<file path="src/rtl/vending_pkg.sv">
// rtl/vending_pkg.sv - shared state encoding and default coin/price constants
//
// Purpose: common definitions for vending_fsm_param and vend_change_unit.
// Contents: state_e (IDLE, COLLECT, VEND, CHANGE, REFUND) and default
//           parameter values in cents.
package vending_pkg;

  typedef enum logic [2:0] {
    IDLE    = 3'd0,
    COLLECT = 3'd1,
    VEND    = 3'd2,
    CHANGE  = 3'd3,
    REFUND  = 3'd4
  } state_e;

  localparam int W_DEF           = 7;
  localparam int PRICE_DEF       = 25;
  localparam int NICKEL_VAL_DEF  = 5;
  localparam int DIME_VAL_DEF    = 10;
  localparam int QUARTER_VAL_DEF = 25;
  localparam int MAX_CREDIT_DEF  = 100;

endpackage

</file>
<file path="src/rtl/vend_change_unit.sv">
// rtl/vend_change_unit.sv - one-nickel-per-cycle payout step for CHANGE/REFUND
//
// Purpose: given the loaded credit, emits one NICKEL_VAL pulse per cycle while
//          active and computes the credit left after this pulse; done_o marks
//          the last pulse (credit exactly one nickel).
// Ports:
//   active_i       in  1  payout in progress (CHANGE or REFUND)
//   credit_i       in  W  credit still owed
//   pulse_o        out 1  one NICKEL_VAL returned this cycle
//   credit_next_o  out W  credit after this cycle's pulse
//   done_o         out 1  this is the final pulse
module vend_change_unit #(
  parameter int W          = 7,
  parameter int NICKEL_VAL = 5
) (
  input  logic         active_i,
  input  logic [W-1:0] credit_i,
  output logic         pulse_o,
  output logic [W-1:0] credit_next_o,
  output logic         done_o
);

  localparam logic [W-1:0] STEP = W'(NICKEL_VAL);

  always_comb begin
    pulse_o       = active_i;
    done_o        = 1'b0;
    credit_next_o = credit_i;
    if (active_i) begin
      // credit is always a nickel multiple here, so "<= STEP" is the last pulse
      // and also keeps a corrupted value from wrapping below zero.
      done_o        = (credit_i <= STEP);
      credit_next_o = done_o ? '0 : (credit_i - STEP);
    end
  end

endmodule

</file>
<file path="src/rtl/vending_fsm_param.sv">
// rtl/vending_fsm_param.sv - parametrised coin-accumulating vending FSM
//
// Purpose: sums coin pulses into a credit register, vends once credit reaches
//          PRICE, returns any surplus (or a cancelled credit) as nickel pulses,
//          and rejects coins that would exceed MAX_CREDIT or arrive while busy.
// Optional: define VENDING_VEND_COUNT_EN to add the 16-bit vend_count output.
// Ports:
//   clk          in  1   clock, rising edge
//   rst          in  1   asynchronous active-low reset
//   nickle       in  1   nickel pulse
//   dime         in  1   dime pulse
//   quater       in  1   quarter pulse
//   cancel       in  1   refund request pulse
//   candy        out 1   vend strobe (VEND state)
//   change_out   out 1   one NICKEL_VAL returned this cycle
//   coin_reject  out 1   previous cycle's coin sample was rejected
//   busy         out 1   VEND, CHANGE or REFUND
//   number_c     out W   current credit
//   vend_count   out 16  vends since reset (VENDING_VEND_COUNT_EN only)
module vending_fsm_param
  import vending_pkg::*;
#(
  parameter int W           = W_DEF,
  parameter int PRICE       = PRICE_DEF,
  parameter int NICKEL_VAL  = NICKEL_VAL_DEF,
  parameter int DIME_VAL    = DIME_VAL_DEF,
  parameter int QUARTER_VAL = QUARTER_VAL_DEF,
  parameter int MAX_CREDIT  = MAX_CREDIT_DEF
) (
  input  logic         clk,
  input  logic         rst,
  input  logic         nickle,
  input  logic         dime,
  input  logic         quater,
  input  logic         cancel,
  output logic         candy,
  output logic         change_out,
  output logic         coin_reject,
  output logic         busy,
`ifdef VENDING_VEND_COUNT_EN
  output logic [15:0]  vend_count,
`endif
  output logic [W-1:0] number_c
);

  // Two guard bits so credit + largest coin sample never truncates.
  localparam int SW = W + 2;
  localparam logic [SW-1:0] NICKEL_X  = SW'(NICKEL_VAL);
  localparam logic [SW-1:0] DIME_X    = SW'(DIME_VAL);
  localparam logic [SW-1:0] QUARTER_X = SW'(QUARTER_VAL);
  localparam logic [SW-1:0] PRICE_X   = SW'(PRICE);
  localparam logic [SW-1:0] MAX_X     = SW'(MAX_CREDIT);
  localparam logic [W-1:0]  PRICE_N   = W'(PRICE);

  state_e       state_q, state_d;
  logic [W-1:0] credit_q, credit_d;
  logic         reject_q, reject_d;

  logic [SW-1:0] coin_sum;
  logic [SW-1:0] sum_ext;
  logic          coin_present;
  logic          payout_active;
  logic [W-1:0]  payout_next;
  logic          payout_done;

  assign coin_sum     = (nickle ? NICKEL_X  : '0)
                      + (dime   ? DIME_X    : '0)
                      + (quater ? QUARTER_X : '0);
  assign sum_ext      = SW'(credit_q) + coin_sum;
  assign coin_present = (coin_sum != '0);
  assign payout_active = (state_q == CHANGE) || (state_q == REFUND);

  vend_change_unit #(
    .W          (W),
    .NICKEL_VAL (NICKEL_VAL)
  ) u_change (
    .active_i      (payout_active),
    .credit_i      (credit_q),
    .pulse_o       (change_out),
    .credit_next_o (payout_next),
    .done_o        (payout_done)
  );

  always_comb begin
    state_d  = state_q;
    credit_d = credit_q;
    reject_d = 1'b0;
    case (state_q)
      IDLE, COLLECT: begin
        if (coin_present) begin
          // A coin in the same cycle as cancel wins; cancel is dropped.
          if (sum_ext <= MAX_X) begin
            credit_d = sum_ext[W-1:0];
            state_d  = (sum_ext >= PRICE_X) ? VEND : COLLECT;
          end else begin
            reject_d = 1'b1;
          end
        end else if (cancel && (state_q == COLLECT)) begin
          state_d = REFUND;
        end
      end
      VEND: begin
        reject_d = coin_present;
        credit_d = credit_q - PRICE_N;
        // Any surplus, even >= PRICE, goes out as change: one vend only.
        state_d  = (credit_q > PRICE_N) ? CHANGE : IDLE;
      end
      CHANGE, REFUND: begin
        reject_d = coin_present;
        credit_d = payout_next;
        if (payout_done) state_d = IDLE;
      end
      default: begin
        state_d  = IDLE;
        credit_d = '0;
      end
    endcase
  end

  always_ff @(posedge clk or negedge rst) begin
    if (!rst) begin
      state_q  <= IDLE;
      credit_q <= '0;
      reject_q <= 1'b0;
    end else begin
      state_q  <= state_d;
      credit_q <= credit_d;
      reject_q <= reject_d;
    end
  end

  assign candy       = (state_q == VEND);
  assign busy        = (state_q == VEND) || payout_active;
  assign coin_reject = reject_q;
  assign number_c    = credit_q;

`ifdef VENDING_VEND_COUNT_EN
  logic [15:0] vend_count_q;

  always_ff @(posedge clk or negedge rst) begin
    if (!rst) begin
      vend_count_q <= '0;
    end else if (state_q == VEND) begin
      vend_count_q <= vend_count_q + 16'd1;
    end
  end

  assign vend_count = vend_count_q;
`endif

endmodule
</file>
<file path="config.mk">
export PLATFORM = ihp-sg13g2
export DESIGN_NAME = vending_fsm_param
export DESIGN_NICKNAME = d
export VERILOG_FILES = /design/src/rtl/vending_pkg.sv /design/src/rtl/vend_change_unit.sv /design/src/rtl/vending_fsm_param.sv
export SDC_FILE = /design/constraint.sdc
export NUM_CORES = 1
export LEC_CHECK = 0
export BUFFER_PORTS_ARGS = -buffer_cell sg13g2_buf_2
export CAP_MARGIN = 40
export CORE_UTILIZATION = 60
export CTS_CLUSTER_DIAMETER = 100
export DETAILED_ROUTE_END_ITERATION = 16
export PLACE_DENSITY = 0.92
export SYNTH_ARGS = -nofsm -noshare
export SYNTH_HDL_FRONTEND = slang
export SYNTH_SLANG_ARGS = --single-unit
</file>
<file path="constraint.sdc">
create_clock -name clk -period 2.14 [get_ports clk]
set_clock_uncertainty 0.2 [all_clocks]
set_input_delay 0.428 -clock clk [delete_from_list [all_inputs] [get_ports clk]]
set_output_delay 0.428 -clock clk [all_outputs]
set_load 0.01 [all_outputs]
</file>
==> impl_metrics.toml, run 1 <==
[placed_design]
placement.io_buffers = 16
hpwl_um = 5410
routabilityCongestion = 0.453

[clock_tree]
ctsHtreeMaxLevel = 1
clockBufferDepth = 2
clk_pin_slew_ns = 0.06
insertion_delay_ns = 0.17
cts_setup_buffers = 0
cts-root-buf = "buf_2"
cts_sinks = 11
cts_buffers = 3
postCtsHoldBufs = 0
postCtsResizedCells = 0
cts_tree = "built"

[critical_path]
rr_endpoint = "state_q[1]"
crit_chain = "buf_2 -> nor2_1 -> nand2_1 -> and3_2 -> a21o_1 -> and4_2 -> nor4_2 -> nor3_2 -> buf_8 -> nor2_2 -> a21o_1"
crit_arrival_ns = 1.87
start_kind = "input pin"
cp-end-kind = "register"
r2r_start = "number_c[1]"
worstPathMaxFanout = 7
ff2ff_setup_slack_ns = 0.18
crit_required_ns = 2.00
critPathTopFamily = "simple AND/OR/NAND/NOR gates"
reg2reg_depth = 10
critical_path.slowest_cell = "nor2_1"
crit_buf_inv = 2
cp.depth = 11
crit_top_cell = "a21o_1"
crit_type = "in2reg"
critPathMaxStageDelay_ns = 0.23

[global_routing]
grt_pass1_vias = 1832
grt_max_degree = 9
grt_first_pass_wirelength_um = 11000
grt-ovfl-total = 0
track_usage = 0.0888
antenna_found_initial = 0

[routing]
vias = 1995
ant_nets = 0
first_pass_iters = 5
drc_errors = 0
drt_wl_total_um = 6620
viasPerCell = 6.98
routedWlPerCell_um = 23.2
first_iter_violations = 326

[floorplanning]
io_pins = 17
coreArea_um2 = 4440
die_x_um = 104
initial_utilization = 0.651
die_area_um2 = 10900
rows = 17
die_y_um = 104
n_tap_cell = 0

[sta]
setup_viol = 0
finalCritPeriodShare = 0.938
hold_viol_final = 0
drv_slew = 0
slew_headroom = 0.870
fmax_mhz = 498
drv_fanout = 0
finalCriticalPeriod_ns = 2.01
rsz0062_at_grt = "no"
final.setup.tns_ns = 0
worst_pin_slew_ns = 0.327

[cells_and_area]
nFillCells = 249
diodes = 0
areaGrowthSynthToFinish_pct = 8.85
nets = 293
drive_gt1_frac = 0.115

[run]
drv_cap = 0

[power_and_ir_drop]
p_leak_nw = 92.7
irDropWorstVdd_mv = 7.34
powerDensity_nw_per_um2 = 632
total_power_mw = 1.99

[logic_synthesis]
synth_nets = 258
synth_seq_area_share = 0.186
avgSynthCellArea_um2 = 11.5
ys.flop_type = "dfrbpq_1"
synth_cells = 252
syn_area_um2 = 2890
yosysUniqueCellTypes = 34
yosysWarnings = 1
ys_ff_latch = 11

[min_path]
holdPathEnd = "state_q[0]"
min_path_type = "reg2reg"
min_from = "state_q[0]"
hold_depth = 2

[run_status]
outcome = "finished clean"
-- worst reg2reg max path, stage by stage, from the launching register on --
cell and delay, ns:
dfrbpq_1 0.27, buf_1 0.16, a21oi_1 0.10, nand2_1 0.07, nand3_1 0.14, a221oi_1 0.17, nor2b_2 0.20, nor2_1 0.08
nor4_1 0.23, o21ai_1 0.10, a21o_1 0.12
-- power by group --
| group | switching, mW | internal, mW | total [mW] |
|---|---|---|---|
| logic | 0.812 | 0.583 | 1.40 |
| registers | 0.0918 | 0.428 | 0.520 |
| clock network | 0.0430 | 0.0294 | 0.0725 |
-- worst max path at each step --
stage / start / end
floorplan: quater / number_c[4]
global placement: dime / number_c[1]
detailed placement: dime / number_c[2]
CTS: dime / number_c[2]
global route: dime / number_c[1]
finish: dime / number_c[1]
-- cell usage in the layout (no fill, tap or decap), drive strengths merged --
cell,netlist,layout
a21o,12,12
a21oi,14,14
a221oi,10,10
a22oi,10,10
and2,9,9
and3,3,3
and4,1,1
buf,16,49
dfrbpq,11,11
inv,13,14
mux2,6,6
nand2,21,21
nand2b,11,11
nand3,9,9
nand3b,1,1
nand4,1,1
nor2,33,33
nor2b,7,7
nor3,7,7
nor4,7,7
o21ai,36,36
or2,7,7
or3,1,1
xnor2,5,5
xor2,1,1
-- cells in the mapped netlist, types with 2 or more instances --
cell | instances | area share
nor2b_2 | 2 | 0.0088
a21o_1 | 12 | 0.053
nand2b_1 | 11 | 0.035
and3_1 | 2 | 0.0088
o21ai_1 | 36 | 0.11
mux2_1 | 6 | 0.038
xnor2_1 | 5 | 0.025
buf_2 | 5 | 0.016
nor2b_1 | 5 | 0.016
dfrbpq_1 | 11 | 0.19
nand2_1 | 20 | 0.050
buf_8 | 3 | 0.024
a221oi_1 | 10 | 0.050
nor2_1 | 32 | 0.080
nor4_1 | 6 | 0.023
a22oi_1 | 10 | 0.038
inv_2 | 3 | 0.0075
nor3_1 | 6 | 0.019
or2_1 | 7 | 0.022
inv_1 | 10 | 0.019
buf_1 | 8 | 0.020
nand3_1 | 9 | 0.028
and2_1 | 9 | 0.028
a21oi_1 | 14 | 0.044
-- cell families (layout without fill, tap and decap cells) --
logic type	after synthesis	after routing	share of synthesized area
AOI/OAI and AO/OA	82	82	0.297
muxes	6	6	0.0377
buffers and inverters	29	63	0.0866
and+or+nand+nor	118	118	0.362
xor gates and xnor gates	6	6	0.0301
DFF	11	11	0.186
-- layer usage --
metal | vias up | GRT usage | wire length, µm
Metal4 | 2 | 0.00268 | 635
Metal5 | - | 0 | 5
Metal3 | 151 | 0.133 | 2890
Metal1 | 967 | - | -
Metal2 | 875 | 0.232 | 3090
-- area by class of cell --
class / count / area (µm²) / area share
flip-flops and latches: 11 / 539 / 0.171
inverters: 13 / 76.2 / 0.0242
repair buffers: 46 / 397 / 0.126
multi-input cells: 212 / 2100 / 0.668
clock buffers: 3 / 27.2 / 0.00865
clock inverters: 1 / 5.44 / 0.00173
-- through the flow --
step / hold slack, ns / setup slack (ns) / instances / utilization / cell area [µm²]
2_1_floorplan: 0.135 / 0.153 / 252 / - / 2890
3_3_place_gp: 0.173 / 0.0637 / 282 / 0.701 / 3110
3_5_place_dp: 0.178 / -0.0113 / 282 / 0.701 / 3110
4_1_cts: 0.191 / 0.168 / 286 / 0.708 / 3140
5_1_grt: 0.224 / 0.000282 / 286 / 0.708 / 3150
6_report: 0.185 / 0.134 / 286 / 0.708 / 3150
-- sequential cells by signal (all words and copies together), names as in the netlist --
name	cells
coin_reject	1
number_c	7
state_q	3
Note: power is estimated with default switching activity, not from simulation.
==> run 2, diff against run 1 <==
Settings changed: CORE_ASPECT_RATIO from default to 1.5, CORE_UTILIZATION 60 to 35, MAX_ROUTING_LAYER from default to Metal4, PLACE_DENSITY 0.92 to 0.63.
==> run 2 against run 1 <==
- global-route usage is 0.64 points lower
- critical path type is now reg2reg
- highest routed layer is now Metal4
- worst setup slack worse by 0.0084 ns
- sequential share of layout area decreased by 0.46 points
- largest cell class unchanged
- critical path depth stayed put
- power is 3.0% higher
- largest power group unchanged
==> impl_metrics.toml, run 2 (same netlist as run 1, synthesis figures left out) <==
[run_status]
outcome = "finished clean"

[critical_path]
crit_buf_inv = 2
critical_path.slowest_cell = "dfrbpq_1"
r2r_start = "number_c[2]"
crit_top_cell = "a21o_1"
worstPathMaxFanout = 7
crit_arrival_ns = 1.87
critPathTopFamily = "simple AND/OR/NAND/NOR gates"
cp.depth = 11
crit_type = "reg2reg"
rr_endpoint = "number_c[1]"
crit_required_ns = 1.99
crit_chain = "buf_1 -> or2_1 -> a21o_1 -> nand3_1 -> a21o_1 -> and4_2 -> nor4_1 -> nor3_2 -> buf_8 -> nor2_2 -> a21o_1"
crit_start = "number_c[2]"
cp-endpoint = "number_c[1]"
critPathMaxStageDelay_ns = 0.27
cp-end-kind = "register"
start_kind = "register"
ff2ff_setup_slack_ns = 0.13
reg2reg_depth = 11

[clock_tree]
insertion_delay_ns = 0.17
ctsHtreeMaxLevel = 1
cts_sinks = 11
cts-root-buf = "buf_4"
cts_tree = "built"
clk_pin_slew_ns = 0.04
clockBufferDepth = 2
cts_buffers = 3

[sta]
hold_viol_final = 0
timing.hold.ws_ns = 0.185
finalCriticalPeriod_ns = 2.01
drv_slew = 0
worst_pin_slew_ns = 0.281
rsz0062_at_grt = "no"
fmax_mhz = 496
finalCritPeriodShare = 0.941
slew_headroom = 0.888
setup_viol = 0
drv_fanout = 0
setup_ws_ns = 0.125

[routing]
ant_nets = 0
highest_layer = "Metal4"
routedWlPerCell_um = 23.4
wl_metal4_um = 346
drt_wl_total_um = 6920
vias = 1992
viasPerCell = 6.73
wirelength_metal2_um = 3770
wl_metal3_um = 2800
first_pass_iters = 4
drc_errors = 0
first_iter_violations = 181

[cells_and_area]
largest_reg_flops = 7
nets = 303
diodes = 0
areaGrowthSynthToFinish_pct = 12.2
layout_common_cells = "o21ai_1 (36), buf_1 (33), nor2_1 (32), buf_2 (21), nand2_1 (20)"
layout_commonest_cell = "o21ai_1"
final_util = 0.400
nFillCells = 547
drive_gt1_frac = 0.128

[power_and_ir_drop]
internal-power_mw = 1.09
swShare = 0.467
powerDensity_nw_per_um2 = 631
irDropWorstVdd_mv = 1.94
switchingPower_mw = 0.955
clkPwrFrac = 0.048
total_power_mw = 2.05
share_seq_of_total_power = 0.259
p_leak_nw = 315
pwr-share-comb = 0.693

[floorplanning]
io_pins = 17
n_tap_cell = 0
die_area_um2 = 16000
initial_utilization = 0.357
rows = 29
die_y_um = 146
coreArea_um2 = 8100
die_x_um = 109

[global_routing]
grt-ovfl-total = 0
track_usage = 0.0823
grt_pass1_vias = 1828
grt_max_degree = 9
antenna_found_initial = 0
grt_first_pass_wirelength_um = 11000

[min_path]
min_path_type = "reg2reg"
hold_depth = 2

[placed_design]
placement.io_buffers = 16
post-place-ws_ns = -0.00518
routabilityCongestion = 0.587
hpwl_um = 5680

[run]
drv_cap = 0
==> run 2: how the worst min path moves through the flow <==
stage | from | end | slack, ns
floorplan | state_q[0] | state_q[0] | 0.13
global placement | state_q[2] | state_q[2] | 0.17
detailed placement | state_q[0] | state_q[0] | 0.17
CTS | state_q[0] | state_q[0] | 0.18
global route | state_q[0] | state_q[0] | 0.21
finish | state_q[0] | state_q[0] | 0.18
==> run 2: power by group through the flow <==
stage                     Combinational [mW]  Clock [mW]  Sequential (mW)
after global placement                  1.38           0            0.531
final                                   1.42      0.0973            0.531
after detailed placement                1.40           0            0.531
after CTS                               1.40      0.0990            0.528
after floorplan                         1.02           0            0.505
after global routing                    1.56       0.109            0.544
==> run 2: layout make-up <==
| class | instances | area (µm²) | share of cell area |
|---|---|---|---|
| sequential | 11 | 541 | 0.167 |
| inverter | 13 | 76.2 | 0.0235 |
| timing repair buffer | 56 | 477 | 0.147 |
| multi-input combinational | 212 | 2100 | 0.648 |
| clock inverter | 1 | 5.44 | 0.00168 |
| clock buffer | 3 | 43.5 | 0.0134 |
==> run 2: worst register-to-register path, delay by kind of cell (launching register included) <==
| family | cells | stage delay, ns |
|---|---|---|
| AOI/OAI and AO/OA | 3 | 0.40 |
| DFF | 1 | 0.27 |
| and+or+nand+nor | 6 | 0.78 |
| buffers and inverters | 2 | 0.25 |
==> run 2: metal layers <==
metal   vias up  global-route usage
Metal1      990                   -
Metal2      926               0.168
Metal3       76              0.0797
Metal4        0                   0
Metal5        -                   -
==> run 2: metrics by stage <==
step	cells	TNS (ns)	area [µm²]
6_report	296	0	3240
5_1_grt	296	0	3240
4_1_cts	296	0	3240
3_5_place_dp	292	-0.00728	3190
3_3_place_gp	292	0	3190
2_1_floorplan	252	0	2890
==> run 2: repair_timing <==
item                       in CTS  in global routing
setup endpoints to repair       0                  8
setup buffers                   0                  0
hold buffers                    0                  0
resized for setup               0                  1
==> run 3, diff against run 2 <==
Settings changed: SYNTH_HIERARCHICAL from default to 1.
==> run 3 against run 2 <==
- worst setup slack better by 0.058 ns
- critical path depth decreased by 1
- design area up 1.7%
- non-clock buffer count shrank 2
- critical endpoint is now number_c[4]
- area after synthesis increased by 5.1%
- sequential share of layout area decreased by 0.33 points
- count of clock-buffer cells in the layout unchanged
- clock power is 0.5% higher
- cell count grew 3.0%
- critical path type unchanged
- power rose by 0.24%
==> impl_metrics.toml, run 3 <==
[routing]
first_pass_iters = 4
vias = 2010
first_iter_violations = 135
ant_nets = 0
viasPerCell = 6.59
drt_wl_total_um = 7120
routedWlPerCell_um = 23.4
drc_errors = 0

[logic_synthesis]
synth.area.top_cells = "dfrbpq_1 (18%), a21oi_1 (8.4%), o21ai_1 (7.2%)"
synth_nets = 271
syn_area_um2 = 3040
yosysTopAreaCell = "dfrbpq_1"
yosysWarnings = 4
ys.flop_type = "dfrbpq_1"
yosysUniqueCellTypes = 30
synth_cells = 265
yosysMostFrequentCell = "a21oi_1"
synth_top_cell_area_share = 0.177
synth_seq_area_share = 0.177
avgSynthCellArea_um2 = 11.5
synth_common_cells = "a21oi_1 (28), nor2_1 (27), o21ai_1 (24)"
ys_ff_latch = 11

[global_routing]
grt-ovfl-total = 0
grt_pass1_vias = 1899
grt_max_degree = 9
grt_first_pass_wirelength_um = 11700
track_usage = 0.0844
antenna_found_initial = 0

[clock_tree]
clk_pin_slew_ns = 0.04
cts_tree = "built"
clockBufferDepth = 2
cts-root-buf = "buf_4"
cts_sinks = 11
cts_buffers = 3
ctsHtreeMaxLevel = 1
postCtsHoldBufs = 0
insertion_delay_ns = 0.17

[cells_and_area]
largest_reg_flops = 7
drive_gt1_frac = 0.102
layout_common_cells = "buf_1 (32), a21oi_1 (28), nor2_1 (27), o21ai_1 (24), nand2_1 (23)"
areaGrowthSynthToFinish_pct = 8.60
nets = 312
stdcell_count = 305
diodes = 0
layout_commonest_cell = "buf_1"

[sta]
fmax_mhz = 511
drv_slew = 0
timing.hold.ws_ns = 0.184
worst_pin_slew_ns = 0.254
finalCritPeriodShare = 0.914
slew_headroom = 0.899
hold_viol_final = 0
drv_fanout = 0
setup_ws_ns = 0.183
rsz0062_at_grt = "no"
setup_viol = 0
finalCriticalPeriod_ns = 1.96

[critical_path]
critical_path.slowest_cell = "dfrbpq_1"
cp-end-kind = "register"
crit_buf_inv = 2
critPathMaxStageDelay_ns = 0.27
reg2reg_depth = 10
crit_top_cell = "a221oi_1"
ff2ff_setup_slack_ns = 0.18
rr_endpoint = "number_c[4]"
crit_type = "reg2reg"
crit_chain = "buf_4 -> nand2_2 -> a221oi_1 -> buf_2 -> a221oi_1 -> a221oi_1 -> or3_2 -> nand3_1 -> a21oi_2 -> mux2_1"
critPathTopFamily = "compound AO/OA/AOI/OAI gates"
worstPathMaxFanout = 8
start_kind = "register"
crit_required_ns = 2.00
crit_arrival_ns = 1.81
r2r_start = "number_c[1]"
crit_start = "number_c[1]"

[power_and_ir_drop]
irDropWorstVdd_mv = 4.58
total_power_mw = 2.05
p_leak_nw = 314
powerDensity_nw_per_um2 = 622

[floorplanning]
rows = 29
n_tap_cell = 0
die_y_um = 149
io_pins = 17
die_x_um = 111
coreArea_um2 = 8260
initial_utilization = 0.368
die_area_um2 = 16600

[run_status]
outcome = "finished clean"

[placed_design]
routabilityCongestion = 0.588
hpwl_um = 5960
dp_cells = 300
placement.io_buffers = 16
post-place-ws_ns = -0.0222

[min_path]
min_path_type = "reg2reg"
hold_depth = 1
holdPathEnd = "number_c[4]"
min_from = "number_c[4]"

[run]
drv_cap = 0
==> run 3: cell types whose count changed after synthesis, sizes merged, moves of 5 or more <==
cell    change
a21oi      +16
nand2b      -5
nor2        -6
nor3        +5
o21ai      -12
==> run 3: cell families (layout without fill, tap and decap cells) <==
family                 Yosys count  after routing  synth area share
AO/OA/AOI/OAI                   85             85             0.293
XOR/XNOR                         8              8            0.0382
buffers and inverters           35             75             0.111
flip-flops                      11             11             0.177
multiplexers                     5              5            0.0299
AND/OR/NAND/NOR                121            121             0.351
==> run 3: routing by layer <==
| layer | global-route usage | routed length (µm) | vias to the layer above |
|---|---|---|---|
| Metal5 | - | 0 | - |
| Metal4 | 0 | 423 | 0 |
| Metal3 | 0.0770 | 2760 | 66 |
| Metal2 | 0.179 | 3940 | 921 |
| Metal1 | - | - | 1023 |
==> run 3: report_power, final <==
part           switching (mW)  internal, mW  total (mW)
combinational           0.836         0.601        1.44
clock                  0.0446        0.0529      0.0978
sequential             0.0848         0.432       0.517
total                   0.966          1.09        2.05
==> run 3: final cells by class <==
class                      instances  area [µm²]
clock buffer                       3        43.5
clock inverter                     1        5.44
fill                             582        4960
inverter                          17        96.2
multi-input combinational        219        2160
sequential                        11         539
timing repair buffer              54         452
==> run 3: worst max path at each step <==
stage	to	cells past startpoint	slack (ns)
floorplan	number_c[4]	9	0.21
CTS	number_c[4]	9	0.13
global placement	number_c[4]	10	0.04
global route	number_c[2]	11	0.04
finish	number_c[4]	10	0.18
detailed placement	number_c[4]	10	-0.02
==> run 3: stage by stage <==
| step | utilization | TNS (ns) | area, µm² |
|---|---|---|---|
| floorplan | - | 0 | 3040 |
| global placement | 0.392 | 0 | 3240 |
| detailed placement | 0.392 | -0.0303 | 3240 |
| CTS | 0.398 | 0 | 3290 |
| global route | 0.399 | 0 | 3300 |
| finish | 0.399 | 0 | 3300 |
==> run 3: timing repair <==
| action | in CTS | in global routing |
|---|---|---|
| gates resized for setup | 0 | 0 |
| endpoints found under the setup margin | 0 | 5 |
| setup buffers | 0 | 1 |
